Note: the PDK is modified. The flow below ran on IHP SG13G2 with a modified .lib file, in which the cells' delays, pin capacitances and power were randomly rescaled. The results are therefore not those of the original IHP SG13G2. The other PDK files (.lef, .gds, wire RC) are unchanged.

### config.mk
export PLATFORM = ihp-sg13g2
export DESIGN_NAME = div_flat
export DESIGN_NICKNAME = d
export VERILOG_FILES = /design/src/rtl/div_pkg.sv /design/src/rtl/div_if.sv /design/src/rtl/div_step.sv /design/src/rtl/div.sv /design/src/flat_wrapper.sv
export SDC_FILE = /design/constraint.sdc
export NUM_CORES = 1
export LEC_CHECK = 0
export BUFFER_PORTS_ARGS = -buffer_cell sg13g2_buf_2
export CORE_UTILIZATION = 53
export DETAILED_ROUTE_END_ITERATION = 8
export HOLD_SLACK_MARGIN = 0.03
export LIB_FILES = /design/modified/sg13g2_stdcell_typ_1p20V_25C.lib
export PLACE_DENSITY = 0.84
export SYNTH_ARGS = -nofsm -noshare
export SYNTH_HDL_FRONTEND = slang
export SYNTH_SLANG_ARGS = --single-unit
### constraint.sdc
create_clock -name clk_i -period 2.75 [get_ports clk_i]
set_clock_uncertainty 0.05 [all_clocks]
set_input_delay 0.275 -clock clk_i [delete_from_list [all_inputs] [get_ports clk_i]]
set_output_delay 0.275 -clock clk_i [all_outputs]
set_load 0.05 [all_outputs]
### src/rtl/div_pkg.sv
// Shared definitions for the sequential restoring divider: FSM encoding,
// default widths and the cycle-counter width helper.
package div_pkg;

  typedef enum logic {
    IDLE = 1'b0,
    WORK = 1'b1
  } state_t;

  localparam int unsigned A_WIDTH_DEF = 16;
  localparam int unsigned B_WIDTH_DEF = 8;

  // Counter must reach A_WIDTH-1 with a spare bit of headroom.
  function automatic int unsigned cnt_width(input int unsigned a_width);
    return $clog2(a_width) + 1;
  endfunction

endpackage

### src/rtl/div_if.sv
// Start/busy handshake and result bus of the divider, shared with the
// multiplier harness.
interface div_if
  import div_pkg::*;
#(
  parameter int unsigned A_WIDTH = A_WIDTH_DEF,
  parameter int unsigned B_WIDTH = B_WIDTH_DEF
);

  logic [A_WIDTH-1:0] a_bi;
  logic [B_WIDTH-1:0] b_bi;
  logic               start_i;
  logic               busy_o;
  logic [A_WIDTH-1:0] q_bo;
  logic [B_WIDTH-1:0] r_bo;
  logic               dz_o;

  modport master (
    output a_bi, b_bi, start_i,
    input  busy_o, q_bo, r_bo, dz_o
  );

  modport slave (
    input  a_bi, b_bi, start_i,
    output busy_o, q_bo, r_bo, dz_o
  );

endinterface

### src/rtl/div_step.sv
// One restoring-division step: compare the shifted partial remainder
// against the divisor and subtract when it fits.
module div_step #(
  parameter int unsigned B_WIDTH = 8
) (
  input  logic [B_WIDTH:0]   rem_i,
  input  logic [B_WIDTH-1:0] div_i,
  output logic [B_WIDTH-1:0] rem_o,
  output logic               qbit_o
);

  // The result is always below the divisor, so it fits in B_WIDTH bits.
  always_comb begin
    qbit_o = (rem_i >= {1'b0, div_i});
    rem_o  = qbit_o ? B_WIDTH'(rem_i - {1'b0, div_i}) : rem_i[B_WIDTH-1:0];
  end

endmodule

### src/rtl/div.sv
// Sequential restoring divider: one quotient bit per clock, start/busy
// handshake, results held until the next completion or reset.
module div
  import div_pkg::*;
#(
  parameter int unsigned A_WIDTH = A_WIDTH_DEF,
  parameter int unsigned B_WIDTH = B_WIDTH_DEF
) (
  input  logic clk_i,
  input  logic rst_i,
  div_if.slave bus
);

  localparam int unsigned CNT_W = cnt_width(A_WIDTH);

  state_t             state_q, state_d;
  logic [A_WIDTH-1:0] a_q, a_d;
  logic [B_WIDTH-1:0] d_q, d_d;
  logic [B_WIDTH-1:0] r_q, r_d;
  logic [CNT_W-1:0]   cnt_q, cnt_d;
  logic               dz_q, dz_d;
  logic               busy_q, busy_d;
  logic [A_WIDTH-1:0] q_q, q_d;
  logic [B_WIDTH-1:0] rem_q, rem_d;
  logic               dzo_q, dzo_d;

  logic [B_WIDTH-1:0] step_rem;
  logic               step_qbit;
  logic               last_bit;

  assign last_bit = (cnt_q == CNT_W'(A_WIDTH - 1));

  // Dividend MSB shifts into the partial remainder; quotient bits refill a_q.
  div_step #(.B_WIDTH(B_WIDTH)) u_step (
    .rem_i  ({r_q, a_q[A_WIDTH-1]}),
    .div_i  (d_q),
    .rem_o  (step_rem),
    .qbit_o (step_qbit)
  );

  always_ff @(posedge clk_i or posedge rst_i) begin
    if (rst_i) state_q <= IDLE;
    else       state_q <= state_d;
  end

  always_comb begin
    state_d = state_q;
    case (state_q)
      IDLE:    if (bus.start_i)       state_d = WORK;
      WORK:    if (dz_q || last_bit)  state_d = IDLE;
      default:                        state_d = IDLE;
    endcase
  end

  always_comb begin
    a_d    = a_q;
    d_d    = d_q;
    r_d    = r_q;
    cnt_d  = cnt_q;
    dz_d   = dz_q;
    q_d    = q_q;
    rem_d  = rem_q;
    dzo_d  = dzo_q;
    busy_d = (state_d == WORK);
    case (state_q)
      IDLE: begin
        if (bus.start_i) begin
          a_d   = bus.a_bi;
          d_d   = bus.b_bi;
          r_d   = '0;
          cnt_d = '0;
          dz_d  = (bus.b_bi == '0);
        end
      end
      WORK: begin
        if (dz_q) begin
          // Divide-by-zero: saturated quotient, low dividend bits as remainder.
          q_d   = '1;
          rem_d = a_q[B_WIDTH-1:0];
          dzo_d = 1'b1;
          dz_d  = 1'b0;
        end else begin
          a_d   = {a_q[A_WIDTH-2:0], step_qbit};
          r_d   = step_rem;
          cnt_d = cnt_q + CNT_W'(1);
          if (last_bit) begin
            q_d   = {a_q[A_WIDTH-2:0], step_qbit};
            rem_d = step_rem;
            dzo_d = 1'b0;
          end
        end
      end
      default: ;
    endcase
  end

  always_ff @(posedge clk_i or posedge rst_i) begin
    if (rst_i) begin
      a_q    <= '0;
      d_q    <= '0;
      r_q    <= '0;
      cnt_q  <= '0;
      dz_q   <= 1'b0;
      busy_q <= 1'b0;
      q_q    <= '0;
      rem_q  <= '0;
      dzo_q  <= 1'b0;
    end else begin
      a_q    <= a_d;
      d_q    <= d_d;
      r_q    <= r_d;
      cnt_q  <= cnt_d;
      dz_q   <= dz_d;
      busy_q <= busy_d;
      q_q    <= q_d;
      rem_q  <= rem_d;
      dzo_q  <= dzo_d;
    end
  end

  assign bus.busy_o = busy_q;
  assign bus.q_bo   = q_q;
  assign bus.r_bo   = rem_q;
  assign bus.dz_o   = dzo_q;

endmodule

### src/flat_wrapper.sv
// flat-port wrapper written by rule: the top's interface ports become plain ports
module div_flat import div_pkg::*;
#(
  parameter int unsigned A_WIDTH = A_WIDTH_DEF,
  parameter int unsigned B_WIDTH = B_WIDTH_DEF
)
  (clk_i, rst_i, bus_a_bi, bus_b_bi, bus_start_i, bus_busy_o, bus_q_bo, bus_r_bo, bus_dz_o);
  div_if #(.A_WIDTH(A_WIDTH), .B_WIDTH(B_WIDTH)) bus_i ();
  input  logic clk_i;
  input  logic rst_i;
  input wire logic [$bits(bus_i.a_bi)-1:0] bus_a_bi;
  input wire logic [$bits(bus_i.b_bi)-1:0] bus_b_bi;
  input wire logic [$bits(bus_i.start_i)-1:0] bus_start_i;
  output wire logic [$bits(bus_i.busy_o)-1:0] bus_busy_o;
  output wire logic [$bits(bus_i.q_bo)-1:0] bus_q_bo;
  output wire logic [$bits(bus_i.r_bo)-1:0] bus_r_bo;
  output wire logic [$bits(bus_i.dz_o)-1:0] bus_dz_o;
  assign bus_i.a_bi = bus_a_bi;
  assign bus_i.b_bi = bus_b_bi;
  assign bus_i.start_i = bus_start_i;
  assign bus_busy_o = bus_i.busy_o;
  assign bus_q_bo = bus_i.q_bo;
  assign bus_r_bo = bus_i.r_bo;
  assign bus_dz_o = bus_i.dz_o;
  div #(.A_WIDTH(A_WIDTH), .B_WIDTH(B_WIDTH)) u_core (.clk_i(clk_i), .rst_i(rst_i), .bus(bus_i));
endmodule
### ihp-sg13g2_excerpts/config.mk
# Some lines of ihp-sg13g2/config.mk
# A value set with ?= is a default, which the design's own settings replace.
export DONT_USE_CELLS += \
sg13g2_lgcp_1 \
sg13g2_sighold \
sg13g2_slgcp_1 \
sg13g2_dfrbp_2
export MIN_ROUTING_LAYER    ?= Metal2
export MAX_ROUTING_LAYER    ?= Metal5
### ihp-sg13g2_excerpts/tech.lef
# Some lines of ihp-sg13g2/lef/sg13g2_tech.lef
LAYER Metal1
  TYPE ROUTING ;
  DIRECTION HORIZONTAL ;
  PITCH 0.42 ;
  WIDTH 0.16 ;
END Metal1
LAYER Metal2
  TYPE ROUTING ;
  DIRECTION VERTICAL ;
  PITCH 0.48 ;
  WIDTH 0.20 ;
END Metal2
LAYER Metal3
  TYPE ROUTING ;
  DIRECTION HORIZONTAL ;
  PITCH 0.42 ;
  WIDTH 0.20 ;
END Metal3
LAYER Metal4
  TYPE ROUTING ;
  DIRECTION VERTICAL ;
  PITCH 0.48 ;
  WIDTH 0.20 ;
END Metal4
LAYER Metal5
  TYPE ROUTING ;
  DIRECTION HORIZONTAL ;
  PITCH 0.42 ;
  WIDTH 0.20 ;
END Metal5
# Some lines of ihp-sg13g2/lef/sg13g2_stdcell.lef
SITE CoreSite
  CLASS CORE ;
  SIZE 0.48 BY 3.78 ;
END CoreSite
### ihp-sg13g2_excerpts/setRC.tcl
# Some lines of ihp-sg13g2/setRC.tcl
# kohm/um and pF/um, for estimates until the routed wires are extracted.
set_layer_rc -layer Metal2 -resistance 2.53519E-03 -capacitance 1.69121E-04
set_layer_rc -layer Metal3 -resistance 1.54329E-03 -capacitance 1.82832E-04
set_layer_rc -layer Metal4 -resistance 6.31424E-04 -capacitance 1.66454E-04
set_layer_rc -layer Metal5 -resistance 6.84051E-04 -capacitance 8.57431E-05
set_wire_rc -signal -resistance 2.07259E-03 -capacitance 1.73072E-04
set_wire_rc -clock -resistance 2.48603E-03 -capacitance 1.44812E-04
### ihp-sg13g2_excerpts/modified/cells.lib
/* modified .lib: these are not the original PDK's values */
/* Excerpt of the modified library that the flow read. Cells: for some kinds of gate, the type with
   the most instances after synthesis (run 1). Some cells of the worst setup path after synthesis
   (run 1) are included. Delay tables are given for some arcs of that path, cut to the rows and
   columns near its slews and loads. Of an arc's conditions, only those that set its delay on the
   path are kept. Further tables are examples, with their first few index points only. Everything
   else is left out. */
/* /design/modified/sg13g2_stdcell_typ_1p20V_25C.lib (modified) */
library (sg13g2_stdcell_typ_1p20V_25C) {
  delay_model : table_lookup;
  capacitive_load_unit (1,pf);
  leakage_power_unit : "1pW";
  time_unit : "1ns";
  voltage_unit : "1V";
  nom_voltage : 1.2;
  power_lut_template (POWER_7x7ds1) {
    variable_1 : input_transition_time;
    variable_2 : total_output_net_capacitance;
  }
  lu_table_template (TIMING_DELAY_7x7ds1) {
    variable_1 : input_net_transition;
    variable_2 : total_output_net_capacitance;
  }
  power_lut_template (passive_POWER_7x1ds1) {
    variable_1 : input_transition_time;
  }
  cell (sg13g2_a21o_1) {
    area : 12.7008;
    pin (X) {
      direction : "output";
      function : "((A1*A2)+B1)";
      max_capacitance : 0.3;
      timing () {
        related_pin : "A2";
        timing_sense : positive_unate;
        timing_type : combinational;
        when : "!B1";
        cell_fall (TIMING_DELAY_7x7ds1) {
          index_1 ("0.0186, 0.0966");
          index_2 ("0.001, 0.0234");
          values ( \
            "0.145802, 0.239298", \
            "0.191116, 0.285566" \
          );
        }
      }
    }
    pin (A1) {
      direction : "input";
      capacitance : 0.00260888;
    }
    pin (A2) {
      direction : "input";
      capacitance : 0.00269505;
    }
    pin (B1) {
      direction : "input";
      capacitance : 0.00252636;
    }
  }
  cell (sg13g2_a21oi_1) {
    area : 9.072;
    cell_leakage_power : 59.528;
    pin (Y) {
      direction : "output";
      function : "!((A1*A2)+B1)";
      max_capacitance : 0.3;
    }
    pin (A1) {
      direction : "input";
      capacitance : 0.00289336;
    }
    pin (A2) {
      direction : "input";
      capacitance : 0.00292751;
    }
    pin (B1) {
      direction : "input";
      capacitance : 0.00276316;
    }
  }
  cell (sg13g2_and2_1) {
    area : 9.072;
    cell_leakage_power : 110.088;
    pin (X) {
      direction : "output";
      function : "(A*B)";
      max_capacitance : 0.3;
      timing () {
        related_pin : "A";
        timing_sense : positive_unate;
        timing_type : combinational;
        cell_rise (TIMING_DELAY_7x7ds1) {
          index_1 ("0.0186, 0.0966, 0.174");
          index_2 ("0.001, 0.0234");
          values ( \
            "0.105413, 0.21478", \
            "0.156595, 0.26751", \
            "0.190181, 0.30241" \
          );
        }
      }
    }
    pin (A) {
      direction : "input";
      capacitance : 0.00221203;
    }
    pin (B) {
      direction : "input";
      capacitance : 0.00220642;
    }
  }
  cell (sg13g2_buf_1) {
    area : 7.2576;
    cell_leakage_power : 57.3648;
    pin (X) {
      direction : "output";
      function : "A";
      max_capacitance : 0.3;
    }
    pin (A) {
      direction : "input";
      capacitance : 0.00237656;
    }
  }
  cell (sg13g2_buf_2) {
    area : 9.072;
    pin (X) {
      direction : "output";
      function : "A";
      max_capacitance : 0.6;
      timing () {
        related_pin : "A";
        timing_sense : positive_unate;
        timing_type : combinational;
        cell_rise (TIMING_DELAY_7x7ds1) {
          index_1 ("0.0966, 0.174");
          index_2 ("0.001, 0.0468");
          values ( \
            "0.125301, 0.220729", \
            "0.157762, 0.255175" \
          );
        }
      }
    }
    pin (A) {
      direction : "input";
      capacitance : 0.00275022;
    }
  }
  cell (sg13g2_dfrbpq_1) {
    area : 48.9888;
    cell_leakage_power : 316.52;
    pin (Q) {
      direction : "output";
      function : "IQ";
      max_capacitance : 0.3;
      timing () {
        related_pin : "CLK";
        timing_sense : non_unate;
        timing_type : rising_edge;
        cell_rise (TIMING_DELAY_7x7ds1) {
          index_1 ("0.0186, 0.0966, 0.174");
          index_2 ("0.001, 0.0234");
          values ( \
            "0.143807, 0.203832", \
            "0.178372, 0.238926", \
            "0.201988, 0.26243" \
          );
        }
      }
    }
    pin (CLK) {
      direction : "input";
      capacitance : 0.00232653;
      internal_power () {
        rise_power (passive_POWER_7x1ds1) {
          index_1 ("0.0186, 0.0966, 0.174");
          values ( \
            "0.00740136, 0.00714254, 0.00716022" \
          );
        }
      }
    }
    pin (D) {
      direction : "input";
      capacitance : 0.00119248;
    }
    pin (RESET_B) {
      direction : "input";
      capacitance : 0.00427279;
    }
    ff (IQ,IQN) {
      clear : "RESET_B'";
      clocked_on : "CLK";
      next_state : "D";
    }
  }
  cell (sg13g2_inv_1) {
    area : 5.4432;
    cell_leakage_power : 49.1425;
    pin (Y) {
      direction : "output";
      function : "!(A)";
      max_capacitance : 0.3;
      timing () {
        related_pin : "A";
        timing_sense : negative_unate;
        timing_type : combinational;
        cell_rise (TIMING_DELAY_7x7ds1) {
          index_1 ("0.0186, 0.0966, 0.174");
          index_2 ("0.001, 0.0234, 0.039");
          values ( \
            "0.0238551, 0.0984804, 0.148639", \
            "0.0462067, 0.14776, 0.199917", \
            "0.0573728, 0.186795, 0.245035" \
          );
        }
      }
    }
    pin (A) {
      direction : "input";
      capacitance : 0.00246601;
    }
  }
  cell (sg13g2_mux2_1) {
    area : 18.144;
    cell_leakage_power : 231.559;
    pin (X) {
      direction : "output";
      function : "(!S*A0)+(S*A1)";
      max_capacitance : 0.3;
      timing () {
        related_pin : "S";
        timing_sense : negative_unate;
        timing_type : combinational;
        when : "(A0 * !A1)";
        cell_fall (TIMING_DELAY_7x7ds1) {
          index_1 ("0.174, 0.3294, 0.6408");
          index_2 ("0.001, 0.0234, 0.039");
          values ( \
            "0.243515, 0.326533, 0.372394", \
            "0.281965, 0.365101, 0.410837", \
            "0.338205, 0.421372, 0.467227" \
          );
        }
      }
    }
    pin (A0) {
      direction : "input";
      capacitance : 0.00272494;
    }
    pin (A1) {
      direction : "input";
      capacitance : 0.00282692;
    }
    pin (S) {
      direction : "input";
      capacitance : 0.0049493;
    }
  }
  cell (sg13g2_nand2_1) {
    area : 7.2576;
    cell_leakage_power : 88.5577;
    pin (Y) {
      direction : "output";
      function : "!(A*B)";
      max_capacitance : 0.3;
      timing () {
        related_pin : "A";
        timing_sense : negative_unate;
        timing_type : combinational;
        cell_rise (TIMING_DELAY_7x7ds1) {
          index_1 ("0.0186, 0.0966, 0.174");
          index_2 ("0.001, 0.0234");
          values ( \
            "0.020219, 0.0773057", \
            "0.038898, 0.115267", \
            "0.0482196, 0.145344" \
          );
        }
      }
    }
    pin (A) {
      direction : "input";
      capacitance : 0.0023376;
    }
    pin (B) {
      direction : "input";
      capacitance : 0.00241228;
    }
  }
  cell (sg13g2_nor2b_1) {
    area : 9.072;
    cell_leakage_power : 89.878;
    pin (Y) {
      direction : "output";
      function : "!(A+!B_N)";
      max_capacitance : 0.3;
      internal_power () {
        related_pin : "B_N";
        rise_power (POWER_7x7ds1) {
          index_1 ("0.0186, 0.0966");
          index_2 ("0.001, 0.0234");
          values ( \
            "0.0033617, 0.00349056", \
            "0.00328494, 0.00344988" \
          );
        }
      }
    }
    pin (A) {
      direction : "input";
      capacitance : 0.00286501;
    }
    pin (B_N) {
      direction : "input";
      capacitance : 0.00222061;
    }
  }
  cell (sg13g2_nor2b_2) {
    area : 12.7008;
    pin (Y) {
      direction : "output";
      function : "!(A+!B_N)";
      max_capacitance : 0.6;
      timing () {
        related_pin : "A";
        timing_sense : negative_unate;
        timing_type : combinational;
        cell_fall (TIMING_DELAY_7x7ds1) {
          index_1 ("0.0186, 0.0966");
          index_2 ("0.001, 0.0468");
          values ( \
            "0.0178465, 0.0678286", \
            "0.034973, 0.108947" \
          );
        }
      }
    }
    pin (A) {
      direction : "input";
      capacitance : 0.00555822;
    }
    pin (B_N) {
      direction : "input";
      capacitance : 0.00262686;
    }
  }
  cell (sg13g2_o21ai_1) {
    area : 9.072;
    cell_leakage_power : 107.644;
    pin (Y) {
      direction : "output";
      function : "!((A1+A2)*B1)";
      max_capacitance : 0.3;
      timing () {
        related_pin : "A1";
        timing_sense : negative_unate;
        timing_type : combinational;
        cell_rise (TIMING_DELAY_7x7ds1) {
          index_1 ("0.0186, 0.0966, 0.174");
          index_2 ("0.001, 0.0234");
          values ( \
            "0.0735256, 0.24599", \
            "0.104883, 0.281635", \
            "0.125272, 0.312142" \
          );
        }
      }
      internal_power () {
        related_pin : "B1";
        rise_power (POWER_7x7ds1) {
          index_1 ("0.0186, 0.0966, 0.174");
          index_2 ("0.001, 0.0234");
          values ( \
            "0.00086307, 0.0011248", \
            "0.00078491, 0.00100451", \
            "0.000860475, 0.00093079" \
          );
        }
      }
    }
    pin (A1) {
      direction : "input";
      capacitance : 0.00276467;
    }
    pin (A2) {
      direction : "input";
      capacitance : 0.00273929;
    }
    pin (B1) {
      direction : "input";
      capacitance : 0.0026319;
    }
  }
  cell (sg13g2_or3_1) {
    area : 12.7008;
    cell_leakage_power : 97.5384;
    pin (X) {
      direction : "output";
      function : "(A+B+C)";
      max_capacitance : 0.3;
    }
    pin (A) {
      direction : "input";
      capacitance : 0.00264611;
    }
    pin (B) {
      direction : "input";
      capacitance : 0.00257818;
    }
    pin (C) {
      direction : "input";
      capacitance : 0.00245114;
    }
  }
  cell (sg13g2_or4_1) {
    area : 14.5152;
    pin (X) {
      direction : "output";
      function : "(A+B+C+D)";
      max_capacitance : 0.3;
      timing () {
        related_pin : "D";
        timing_sense : positive_unate;
        timing_type : combinational;
        cell_fall (TIMING_DELAY_7x7ds1) {
          index_1 ("0.0966, 0.174, 0.3294");
          index_2 ("0.001, 0.0234");
          values ( \
            "0.224878, 0.34243", \
            "0.25724, 0.375331", \
            "0.308835, 0.429049" \
          );
        }
      }
    }
    pin (A) {
      direction : "input";
      capacitance : 0.00263961;
    }
    pin (B) {
      direction : "input";
      capacitance : 0.00254709;
    }
    pin (C) {
      direction : "input";
      capacitance : 0.00251368;
    }
    pin (D) {
      direction : "input";
      capacitance : 0.00242994;
    }
  }
  cell (sg13g2_xnor2_1) {
    area : 14.5152;
    cell_leakage_power : 185.029;
    pin (Y) {
      direction : "output";
      function : "!(A^B)";
      max_capacitance : 0.3;
      timing () {
        related_pin : "A";
        timing_sense : non_unate;
        timing_type : combinational;
        cell_rise (TIMING_DELAY_7x7ds1) {
          index_1 ("0.0186, 0.0966");
          index_2 ("0.001, 0.0234");
          values ( \
            "0.0625555, 0.214377", \
            "0.0942285, 0.25137" \
          );
        }
      }
    }
    pin (A) {
      direction : "input";
      capacitance : 0.0047223;
    }
    pin (B) {
      direction : "input";
      capacitance : 0.00427418;
    }
  }
}
Results with the modified .lib:
# Word-level counts from Yosys, hierarchy flattened
# Index checks and enable logic that the tools add are counted.
[totals]
register_bits = 64
in_bits = 27
output_inout_bits = 26
elab_cells = 43
[classes]
addsub = 2
magnitude_cmp = 1
n_eq_ne = 3
mux = 21
n_bitwise = 1
reduce_logical = 6
[ops]
columns = ["operator", "count"]
rows = [
  ["$mux W16", 4],
  ["$mux W8", 5],
  ["$pmux W16 S2", 1],
  ["$pmux W8 S2", 1],
  ["$mux W5", 2],
  ["$pmux W5 S2", 1],
  ["$ge A9 B8 Y1", 1],
  ["$logic_not A8 Y1", 1],
  ["$sub A8 B8 Y8", 1],
  ["$reduce_and A2 Y1", 3],
  ["$add A5 B1 Y5 const B", 1],
  ["$eq A5 B4 Y1 const B", 1],
  ["$mux W1", 5],
  ["$ne A2 B2 Y1 const B", 2],
  ["$pmux W1 S2", 2],
  ["$reduce_bool A2 Y1", 1],
  ["$logic_or A1 B1 Y1", 1],
  ["$not A1 Y1", 1],
]

# Longest topological paths before layout
# Gate-level depths: netlist (run 1).
[depth]
word_depth = 4
ltp_mapped = 9

# Modules after synthesis
# From an unflattened synthesis (run 1), not the netlist that was laid out.
[unflattened]
hier_cells = 371
hier_area_um2 = 6057.4
[by_module_without_submodules]
columns = ["mod", "n_inst", "cells_per_inst", "area_per_inst_um2", "seq_area_each_um2"]
rows = [
  ["div", 1, 295, 5266.3, 3135.3],
  ["div_step", 1, 76, 791.0, 0.0],
]

# Worst setup path before layout (run 1)
# No wires, ideal clock.
[synth_timing]
path_kind = "register to register"
start = "reg u_core.a_q[15]"
end = "reg u_core.rem_q[0], in the netlist u_core.bus.r_bo[0]"
setup_ns = 0.113
arrival_ns = 1.832
setup_slack_ns = 0.754
stages_incl_launch_ff = 9
path_cell_list = "dfrbpq_1 -> nor2b_2 -> a221oi_1 -> buf_2 -> a21oi_2 -> or4_1 -> a22oi_1 -> mux2_1 -> a21o_1"
[synth_between]
elab_chain_len = 4
[synth_lines]
columns = ["item", "line_no", "source"]
rows = [
  ["start: declaration", "div.sv:17", "logic [A_WIDTH-1:0] a_q, a_d;"],
  ["start signal: assignment", "div.sv:99", "a_q <= '0;"],
  ["start signal: assignment", "div.sv:109", "a_q <= a_d;"],
  ["$sub A8 B8 Y8 or $ge A9 B8 Y1 (tied branches)", "div_step.sv:15, div_step.sv:14", ""],
  ["$mux W8 *", "div_step.sv:15", "rem_o = qbit_o ? B_WIDTH'(rem_i - {1'b0, div_i}) : rem_i[B_WIDTH-1:0];"],
  ["$mux W8 *", "div.sv:86", "if (last_bit) begin"],
  ["$mux W8 *", "div.sv:76", "if (dz_q) begin"],
  ["end signal: assignment", "div.sv:116", "rem_q <= rem_d;"],
  ["end: declaration", "div.sv:24", "logic [B_WIDTH-1:0] rem_q, rem_d;"],
]
# Every way passes the cells marked *; elsewhere a longest branch is shown, timed or not. The select of a mux whose other input is x is not followed.
# A chain may end at the register's enable or synchronous reset.

# Worst setup path in the final report (run 1)
[layout_timing]
start = "reg u_core.r_q[0]"
end = "reg u_core.rem_q[5], in the netlist u_core.bus.r_bo[5]"
[layout_between]
elab_chain_len = 4
[layout_lines]
columns = ["item", "line_no", "source"]
rows = [
  ["start: declaration", "div.sv:19", "logic [B_WIDTH-1:0] r_q, r_d;"],
  ["start signal: assignment", "div.sv:111", "r_q <= r_d;"],
  ["$sub A8 B8 Y8 or $ge A9 B8 Y1 (tied branches)", "div_step.sv:15, div_step.sv:14", ""],
  ["$mux W8 *", "div_step.sv:15", ""],
  ["$mux W8 *", "div.sv:86", ""],
  ["$mux W8 *", "div.sv:76", ""],
]
# Marked as above.

# Cells and area after synthesis (run 1), for the excerpt's cell types
[synth_cell_usage]
columns = ["cell", "count", "area_um2"]
rows = [
  ["dfrbpq_1", 64, 3135.3],
  ["inv_1", 46, 250.4],
  ["o21ai_1", 29, 263.1],
  ["nand2_1", 29, 210.5],
  ["nor2b_1", 28, 254.0],
  ["a21oi_1", 22, 199.6],
  ["buf_1", 17, 123.4],
  ["a21o_1", 12, 152.4],
  ["xnor2_1", 10, 145.2],
  ["mux2_1", 6, 108.9],
  ["and2_1", 6, 54.4],
  ["or3_1", 3, 38.1],
  ["or4_1", 2, 29.0],
  ["nor2b_2", 1, 12.7],
  ["buf_2", 1, 9.1],
  ["types not in the excerpt (12)", 107, 1160.4],
  ["total", 383, 6146.4],
]

# Slew, load and delay along the worst setup path after synthesis (run 1)
# No wires, ideal clock.
[synth_launch]
path_kind = "register to register"
launch_clk_at_ns = 0.0000
[synth_path_arcs]
columns = ["cell", "arc", "edge_in_out", "input_slew_ns", "output_load_pF", "arc_delay_ns", "out_arrival_ns"]
rows = [
  ["dfrbpq_1", "CLK to Q", "rise to rise", 0.0000, 0.0180, 0.1810, 0.1810],
  ["nor2b_2", "A to Y", "rise to fall", 0.0757, 0.0126, 0.0474, 0.2284],
  ["a221oi_1", "B2 to Y", "fall to rise", 0.0335, 0.0028, 0.1869, 0.4153],
  ["buf_2", "A to X", "rise to rise", 0.1528, 0.0229, 0.1953, 0.6106],
  ["a21oi_2", "A2 to Y", "rise to fall", 0.0826, 0.0156, 0.1410, 0.7516],
  ["or4_1", "D to X", "fall to fall", 0.1083, 0.0142, 0.2990, 1.0506],
  ["a22oi_1", "B2 to Y", "fall to rise", 0.1051, 0.0245, 0.3287, 1.3793],
  ["mux2_1", "S to X", "rise to fall", 0.3492, 0.0026, 0.2917, 1.6709],
  ["a21o_1", "A2 to X", "fall to fall", 0.0440, 0.0012, 0.1614, 1.8324],
]
[synth_path_end]
arrival_ns = 1.8324
required_ns = 2.5868
setup_slack_ns = 0.7544

Results with the modified .lib:
==> flow_summary.yaml, run 1 <==
synthesis:
  yosys_warnings: 1
  synth-seq-area-share: 0.510
  synth_top_area_frac: 0.510
  syn_nets: 410
  synth_top_cell_by_area: "dfrbpq_1"
  synth-seq-cells: 64
  avgSynthCellArea_um2: 16.1
  ys_top_cells_by_area: "dfrbpq_1, a221oi_1, o21ai_1, nor2b_1, inv_1"
  netlist_instances: 383
  netlist_area_um2: 6150
  synth_cell_types: 27
layout:
  design_area_um2: 7290
  nNetsFinal: 509
  syn_to_final_growth_pct: 18.7
  drive_gt1_frac: 0.154
  n_antenna_cell: 0
  final_cells: 480
  final_common_cell: "dfrbpq_1"
  final_core_util: 0.644
  final_cell_mix: "dfrbpq_1, buf_2, inv_1"
grt:
  grt_antenna_before_repair: 0
  grt_overflow: 0
  grt_pass1_vias: 3142
  grt_pass1_wl_mm: 19.8
  grt_max_degree: 17
  grt.total_usage: 0.0866
timing:
  period_share: 0.915
  min_period_ns: 2.52
  drv_fanout: 1
  worstMarginPinSlew_ns: 0.399
  rsz0062_at_grt: "no"
  hold_viol_final: 0
  maxSlewHeadroom: 0.841
  max_clock_freq_mhz: 397
  fin_tns_setup_ns: 0
  slew_viol_final: 0
  setup_viol: 0
floorplan:
  io_pins: 53
  die_y_um: 143
  initial_utilization: 0.543
  taps: 0
  dieArea_um2: 20400
  die_w_um: 143
  core_um2: 11300
  fp-row-count: 28
routing:
  vias_per_cell: 6.57
  vias: 3153
  final_antenna_net_count: 0
  drt_pass1_iterations: 4
  wl_per_cell_um: 25.5
  drc: 0
  wl_mm: 12.2
  dr.first_iter.drc_count: 309
clock_tree:
  post_cts_resized: 0
  cts_root_buffer: "buf_4"
  cts_tree: "done"
  cts_setup_buffers: 0
  clk_pin_slew_ns: 0.04
  holdBufCountCts: 9
  clk_latency_ns: 0.46
  clock-sinks: 64
  cts_buffers: 17
  cts_max_level: 4
  clk_path_buf_depth: 2
placement:
  hpwl_mm: 9.33
  finalWeightedCongestion: 0.482
  place_area_um2: 6760
  io_buffers: 52
  place_inst: 454
run_status:
  status: "finished, violations left"
  failed_checks: "max-fanout violations"
worst_setup_path:
  crit_required_ns: 3.05
  r2r-start: "u_core.r_q[0]$_DFFE_PP0P_"
  crit_path_max_fanout: 7
  cp-start-kind: "register"
  crit_type: "reg2reg"
  crit_path_start: "u_core.r_q[0]$_DFFE_PP0P_"
  end_kind: "register"
  worstPathArrival_ns: 2.82
flow_run:
  cap_viol_max_count: 0
min_path:
  min_path_type: "in2reg"
  hp-start: "bus_a_bi[0]"
pwr:
  p_leak_nw: 199
  p_total_mw: 3.54
  pwr_density_cell_nw_per_um2: 485
  ir_drop_uv: 4580
[cell families (layout without fill, tap and decap cells)]
family | count (synthesis) | after routing | share of synthesized area
AO/OA/AOI/OAI | 107 | 107 | 0.191
XOR/XNOR | 11 | 11 | 0.0260
buffers and inverters | 65 | 162 | 0.0661
flip-flops | 64 | 64 | 0.510
multiplexers | 6 | 6 | 0.0177
AND/OR/NAND/NOR | 130 | 130 | 0.189
[critical path, cell delays in order, from the launching register on]
cell and delay (ns):
dfrbpq_1 0.21, nand2b_1 0.09, a221oi_1 0.30, buf_1 0.27
nor2_1 0.09, or4_1 0.35, a22oi_1 0.32, buf_1 0.31
buf_8 0.18, a21o_1 0.15, nand4_1 0.07
[synthesized netlist by cell type]
cell      number
dfrbpq_1      64
inv_1         46
nand2_1       29
o21ai_1       29
nor2b_1       28
a21oi_1       22
a22oi_1       21
a221oi_1      20
buf_1         17
nand3_1       15
nand4_1       14
nor2_1        14
a21o_1        12
xnor2_1       10
nand2b_1       7
and2_1         6
mux2_1         6
nor3_1         6
nor4_1         4
a21oi_2        3
or3_1          3
or4_1          2
buf_2          1
buf_8          1
nor2b_2        1
or2_1          1
xor2_1         1
[worst paths after layout]
check	end	slack, ns	cells past startpoint
worst max-delay path	u_core.bus.r_bo[5]$_DFFE_PP0P_	0.23	10
worst min-delay path	u_core.a_q[0]$_DFFE_PP0P_	0.07	4
worst max register to register	u_core.bus.r_bo[5]$_DFFE_PP0P_	0.23	10
worst min register to register	u_core.cnt_q[1]$_DFFE_PP0P_	0.24	1
max in group asynchronous	u_core.d_q[7]$_DFFE_PP0P_	1.82	4
min in group asynchronous	u_core.bus.q_bo[14]$_DFFE_PP0P_	0.12	2
[area by class of cell]
cell class | instances | area, um^2
flip-flops and latches | 64 | 3140
repair buffers | 99 | 911
fillers | 542 | 4040
multi-input cells | 254 | 2610
clock buffers | 17 | 392
inverters | 46 | 250
[routing by layer]
layer | global-route usage | wire, um
Metal2 | 0.238 | 6820
Metal3 | 0.120 | 4870
Metal4 | 0.00230 | 546
Metal5 | 0 | 0
[power breakdown]
| part | switching (mW) | internal (mW) |
|---|---|---|
| logic | 1.07 | 0.478 |
| registers | 0.209 | 1.25 |
| clock network | 0.238 | 0.289 |
| total | 1.52 | 2.02 |
[flip-flops by register name, indices dropped and copies added (netlist names)]
register	flops
u_core.bus.dz_o	1
u_core.bus.q_bo	16
u_core.cnt_q	5
u_core.state_q	1
u_core.dz_q	1
u_core.d_q	8
u_core.r_q	8
u_core.a_q	16
u_core.bus.r_bo	8
[through the flow]
stage | hold slack [ns] | worst slack [ns]
after floorplan | 0.204 | 0.754
after global placement | 0.225 | 0.487
after detailed placement | 0.233 | 0.327
after CTS | 0.0486 | 0.307
after global routing | 0.0386 | 0.0860
final | 0.0655 | 0.234
(Power assumes the default switching activity.)
==> run 2: changes to the inputs <==
--- a/config.mk
+++ b/config.mk
@@ -6,11 +6,13 @@
 export NUM_CORES = 1
 export LEC_CHECK = 0
 export BUFFER_PORTS_ARGS = -buffer_cell sg13g2_buf_2
-export CORE_UTILIZATION = 53
+export CELL_PAD_IN_SITES_DETAIL_PLACEMENT = 1
+export CELL_PAD_IN_SITES_GLOBAL_PLACEMENT = 1
+export CORE_UTILIZATION = 46
 export DETAILED_ROUTE_END_ITERATION = 8
 export HOLD_SLACK_MARGIN = 0.03
 export LIB_FILES = /design/modified/sg13g2_stdcell_typ_1p20V_25C.lib
-export PLACE_DENSITY = 0.84
+export PLACE_DENSITY = 0.9
 export SYNTH_ARGS = -nofsm -noshare
 export SYNTH_HDL_FRONTEND = slang
 export SYNTH_SLANG_ARGS = --single-unit
Results with the modified .lib:
==> run 2 against run 1 <==
  * The run still ends with max-fanout violations unresolved
  * Total power rose by 1.4%
  * Non-clock buffer count fell by 1
  * Routed wire length rose by 14%
  * Final cell count down 0.21%
  * Largest cell class unchanged
  * Cell area hardly changed
  * First-iteration DRC count fell by 36%
  * Via count is 0.92% higher
  * Utilization down 8.6 points
  * Highest routed layer unchanged
==> flow_summary.yaml, run 2 (synthesis gave the netlist of run 1 again) <==
clock_tree:
  cts_buffers: 17
  cts_setup_buffers: 0
  cts_tree: "done"
  cts_max_level: 4
  clk_path_buf_depth: 2
  cts_root_buffer: "buf_4"
  clk_latency_ns: 0.48
  clk_pin_slew_ns: 0.05
  clock-sinks: 64
worst_setup_path:
  slowest_delay_ns: 0.35
  cpMaxStageDelayCell: "or4_1"
  r2r_end: "u_core.bus.r_bo[5]$_DFFE_PP0P_"
  end_kind: "register"
  worstPathArrival_ns: 2.77
  cp-start-kind: "register"
  crit_path_end: "u_core.bus.r_bo[5]$_DFFE_PP0P_"
  crit_required_ns: 3.05
  rr_worst_depth: 10
  crit_path_start: "u_core.r_q[0]$_DFFE_PP0P_"
  crit_path_max_fanout: 8
  r2r-start: "u_core.r_q[0]$_DFFE_PP0P_"
  crit_chain: "nand2b_1 -> a221oi_1 -> buf_1 -> nor2_1 -> or4_1 -> a22oi_1 -> buf_1 -> buf_8 -> a21o_1 -> nand4_1"
  crit_type: "reg2reg"
  r2r_slack_ns: 0.28
  crit_top_cell: "buf_1"
layout:
  final_cell_mix: "dfrbpq_1, buf_2, inv_1"
  n_antenna_cell: 0
  fillerInstances: 891
  multiInputGateArea_um2: 2610
  drive_gt1_frac: 0.154
  syn_to_final_growth_pct: 18.5
  final_common_cell: "dfrbpq_1"
  design_area_um2: 7290
  nNetsFinal: 508
  register_area_um2: 3140
placement:
  hpwl_mm: 10.5
  finalWeightedCongestion: 0.483
  io_buffers: 52
  place_area_um2: 6750
pwr:
  p_sw_frac: 0.437
  p_seq_frac: 0.412
  power.switching_mw: 1.57
  internal_power_mw: 2.02
  p_leak_nw: 231
  p_comb_frac: 0.438
  ir_drop_uv: 6130
  pwr_density_cell_nw_per_um2: 492
  clkPwrFrac: 0.149
timing:
  maxSlewHeadroom: 0.797
  max_clock_freq_mhz: 405
  slew_viol_final: 0
  fin_tns_setup_ns: 0
  worstMarginPinSlew_ns: 0.508
  hold_viol_final: 0
  drv_fanout: 1
  rsz0062_at_grt: "no"
  min_period_ns: 2.47
  period_share: 0.898
  setup_viol: 0
grt:
  grt_max_degree: 17
  grt_overflow: 0
  grt_antenna_before_repair: 0
  grt_pass1_vias: 3357
  grt.total_usage: 0.0881
  grt_pass1_wl_mm: 22.4
routing:
  vias_per_cell: 6.64
  wl_mm: 13.9
  dr.first_iter.drc_count: 197
  wl_per_cell_um: 29.0
  vias: 3182
  metal4_length_um: 356
  drc: 0
  final_antenna_net_count: 0
  wl_metal2_mm: 7.98
  drt_pass1_iterations: 4
  dr_wl_metal3_mm: 5.56
floorplan:
  initial_utilization: 0.471
  die_y_um: 151
  die_w_um: 151
  core_um2: 13100
  dieArea_um2: 22700
  taps: 0
  io_pins: 53
  fp-row-count: 30
run_status:
  status: "finished, violations left"
  failed_checks: "max-fanout violations"
min_path:
  hp-start: "bus_a_bi[11]"
  min_path_type: "in2reg"
flow_run:
  cap_viol_max_count: 0
-- run 2: power by group through the flow --
stage	Combinational (mW)	Sequential [mW]	Clock, mW
global placement	1.47	1.46	0
finish	1.57	1.48	0.535
floorplan	0.855	1.68	0
detailed placement	1.54	1.49	0
CTS	1.56	1.48	0.546
global route	1.77	1.52	0.586
-- run 2: what timing repair did --
item	4_1_cts	5_1_grt
hold buffers	9	0
endpoints found under the hold margin	11	0
resized for setup	0	0
-- run 2: worst min path at each step --
stage,end,slack [ns],depth (start not counted)
detailed placement,u_core.cnt_q[4]$_DFFE_PP0P_,0.23,1
global route,u_core.a_q[11]$_DFFE_PP0P_,0.05,4
CTS,u_core.a_q[2]$_DFFE_PP0P_,0.05,4
global placement,u_core.cnt_q[0]$_DFFE_PP0P_,0.22,2
floorplan,u_core.cnt_q[0]$_DFFE_PP0P_,0.20,2
finish,u_core.a_q[11]$_DFFE_PP0P_,0.07,4
-- run 2: per-layer routing --
metal | vias up | share of wire | GRT usage
Metal1 | 1595 | - | -
Metal2 | 1523 | 0.57 | 0.242
Metal3 | 64 | 0.40 | 0.124
Metal4 | 0 | 0.026 | 0
Metal5 | - | 0 | 0
-- run 2: metrics by stage --
stage	power, mW	worst slack (ns)	hold slack [ns]	utilization	std cells
after detailed placement	3.03	0.353	0.233	0.517	453
after global routing	3.88	0.125	0.0454	0.558	479
final	3.58	0.280	0.0724	0.558	479
after global placement	2.93	0.478	0.220	0.517	453
after floorplan	2.53	0.754	0.204	-	383
after CTS	3.59	0.326	0.0459	0.558	479
-- run 2: layout make-up --
cell class	instances	area share
Sequential cell	64	0.430
Multi-Input combinational cell	254	0.358
Timing Repair Buffer	98	0.124
Clock buffer	17	0.0538
Inverter	46	0.0344
-- run 2: critical path: cells and delay by family, from the launching register on --
family / cells / cell delay [ns]
DFF: 1 / 0.21
AOI/OAI and AO/OA: 3 / 0.74
and+or+nand+nor: 4 / 0.63
buffers and inverters: 3 / 0.70
==> run 3: changes to the inputs <==
--- a/config.mk
+++ b/config.mk
@@ -5,14 +5,15 @@
 export SDC_FILE = /design/constraint.sdc
 export NUM_CORES = 1
 export LEC_CHECK = 0
+export ABC_AREA = 1
 export BUFFER_PORTS_ARGS = -buffer_cell sg13g2_buf_2
 export CELL_PAD_IN_SITES_DETAIL_PLACEMENT = 1
 export CELL_PAD_IN_SITES_GLOBAL_PLACEMENT = 1
-export CORE_UTILIZATION = 46
+export CORE_UTILIZATION = 45
 export DETAILED_ROUTE_END_ITERATION = 8
 export HOLD_SLACK_MARGIN = 0.03
 export LIB_FILES = /design/modified/sg13g2_stdcell_typ_1p20V_25C.lib
-export PLACE_DENSITY = 0.9
+export PLACE_DENSITY_LB_ADDON = 0.1
 export SYNTH_ARGS = -nofsm -noshare
 export SYNTH_HDL_FRONTEND = slang
 export SYNTH_SLANG_ARGS = --single-unit
Results with the modified .lib:
==> run 3 against run 2 <==
  * The flow still finishes with violations (max-fanout violations)
  * Clock power shrank 0.7%
  * Die area shrank 2.7%
  * Count of clock-buffer cells in the layout is the same
  * Fmax grew 1.6%
  * Register-to-register slack gained 0.10 ns
  * Combinational power shrank 5%
  * Non-clock buffer count grew 12
  * Via count shrank 13%
  * Synthesized cell count shrank 1.0%
  * Critical path type is now in2reg
  * Critical endpoint is now u_core.dz_q$_DFFE_PP0P_
  * Largest cell class unchanged
==> flow_summary.yaml, run 3 <==
timing:
  period_share: 0.884
  maxSlewHeadroom: 0.881
  max_clock_freq_mhz: 411
  worstMarginPinSlew_ns: 0.297
  whs_ns: 0.0651
  hold_viol_final: 0
  slew_viol_final: 0
  rsz0062_at_grt: "no"
  drv_fanout: 1
  min_period_ns: 2.43
  setup_viol: 0
  fin_tns_setup_ns: 0
floorplan:
  die_y_um: 149
  fp-row-count: 29
  dieArea_um2: 22100
  initial_utilization: 0.469
  taps: 0
  io_pins: 53
  die_w_um: 149
  core_um2: 12400
worst_setup_path:
  r2r-start: "u_core.state_q$_DFF_PP0_"
  slowest_delay_ns: 0.54
  crit_type: "in2reg"
  rr_worst_depth: 9
  cp-start-kind: "input pin"
  crit_path_max_fanout: 2
  crit_path_start: "bus_b_bi[7]"
  worstPathArrival_ns: 2.74
  r2r_slack_ns: 0.38
  crit_required_ns: 3.06
  cpMaxStageDelayCell: "dlygate4sd3_1"
  end_kind: "register"
  crit_chain: "dlygate4sd3_1 -> buf_2 -> nor4_1 -> dlygate4sd3_1 -> nand3_1 -> dlygate4sd3_1 -> nand2_1 -> dlygate4sd3_1"
  crit_top_cell: "dlygate4sd3_1"
  r2r_end: "u_core.dz_q$_DFFE_PP0P_"
grt:
  grt_pass1_vias: 3108
  grt_antenna_before_repair: 0
  grt.total_usage: 0.0821
  grt_pass1_wl_mm: 20.3
  grt_overflow: 0
  grt_max_degree: 17
clock_tree:
  cts_tree: "done"
  cts_buffers: 17
  clk_pin_slew_ns: 0.05
  clock-sinks: 64
  cts_root_buffer: "buf_4"
  clk_path_buf_depth: 2
  clk_latency_ns: 0.47
  post_cts_resized: 0
  cts_max_level: 4
routing:
  drt_pass1_iterations: 4
  wl_mm: 12.4
  dr_wl_metal3_mm: 4.92
  vias: 2770
  drc: 0
  vias_per_cell: 5.63
  wl_per_cell_um: 25.2
  dr.first_iter.drc_count: 159
  metal4_length_um: 115
  wl_metal2_mm: 7.38
  final_antenna_net_count: 0
synthesis:
  synth-seq-cells: 64
  syn_nets: 406
  netlist_area_um2: 5800
  synth_top_area_frac: 0.541
  synth_commonest_cells: "nand2_1, dfrbpq_1, inv_1, o21ai_1, nor2_1"
  avgSynthCellArea_um2: 15.3
  synth_top_cell_by_area: "dfrbpq_1"
  netlist_instances: 379
  yosys_most_used_dff: "dfrbpq_1"
  ys_top_cells_by_area: "dfrbpq_1, nand2_1, o21ai_1, inv_1, nor2_1"
  yosys_warnings: 1
  synth_most_common_cell: "nand2_1"
  synth-seq-area-share: 0.541
  synth_cell_types: 29
pwr:
  pwr_density_cell_nw_per_um2: 483
  ir_drop_uv: 5790
  p_leak_nw: 214
min_path:
  min_path_type: "in2reg"
  hp-start: "bus_a_bi[15]"
  min_path_cells: 5
  whs_endpoint: "u_core.a_q[15]$_DFFE_PP0P_"
placement:
  hpwl_mm: 9.08
  io_buffers: 52
  finalWeightedCongestion: 0.479
  place_inst: 450
layout:
  drive_gt1_frac: 0.187
  final_common_cell: "nand2_1"
  nNetsFinal: 521
  final_cell_mix: "nand2_1, dfrbpq_1, inv_1"
  fillerInstances: 839
  final_cells: 492
  final_core_util: 0.578
  n_antenna_cell: 0
  syn_to_final_growth_pct: 23.3
flow_run:
  cap_viol_max_count: 0
run_status:
  status: "finished, violations left"
  failed_checks: "max-fanout violations"
==> run 3: changes by cell type in the layout (fill, tap and decap cells not counted), sizes merged, moves of 16 or more <==
cell,before,now
nand2,29,93
nor2b,29,6
a221oi,20,0
nor2,14,34
a21oi,25,9
dlygate4sd3,9,25
==> run 3: power breakdown <==
group	total [mW]	internal, mW	switching [mW]
Clock	0.531	0.289	0.242
Combinational	1.49	0.419	1.07
Sequential	1.43	1.27	0.154
==> run 3: per-layer routing <==
layer | vias to the layer above | track usage | share of wire
Metal5 | - | 0 | 0
Metal4 | 0 | 0 | 0.0093
Metal3 | 24 | 0.117 | 0.40
Metal2 | 1267 | 0.224 | 0.59
Metal1 | 1479 | - | -
==> run 3: logic make-up after synthesis <==
family          synth area share
flops                      0.541
mux                       0.0160
buf+inv                   0.0851
simple gates               0.215
compound gates             0.118
xor+xnor                  0.0250
==> run 3: worst max-delay path: cells and delay by family <==
| kind | cells | cell delay [ns] |
|---|---|---|
| buffers and inverters | 5 | 2.21 |
| AND/OR/NAND/NOR | 3 | 0.24 |
==> run 3: area by class of cell <==
type                       instances  area (um^2)  share of cell area
inverter                          59          332              0.0464
clock buffer                      17          392              0.0548
multi-input combinational        242         2170               0.303
sequential                        64         3140               0.438
timing repair buffer             110         1120               0.157
==> run 3: how the worst max path moves through the flow <==
stage                                      to  cells after the start
5_1_grt               u_core.dz_q$_DFFE_PP0P_                      9
6_report              u_core.dz_q$_DFFE_PP0P_                      8
3_5_place_dp   u_core.bus.q_bo[6]$_DFFE_PP0P_                      7
2_1_floorplan       u_core.a_q[0]$_DFFE_PP0P_                      1
4_1_cts               u_core.dz_q$_DFFE_PP0P_                      8
3_3_place_gp   u_core.bus.q_bo[5]$_DFFE_PP0P_                      7
==> run 3: timing repair <==
action,CTS,global route
hold buffers,24,1
setup buffers,0,0
hold endpoints to repair,22,1
==> run 3: stage by stage <==
step,area [um^2],setup slack [ns],power (mW)
detailed placement,6350,1.13,2.91
global placement,6350,1.15,2.84
CTS,7140,0.475,3.48
finish,7150,0.319,3.45
floorplan,5800,1.15,2.48
global route,7150,0.205,3.78
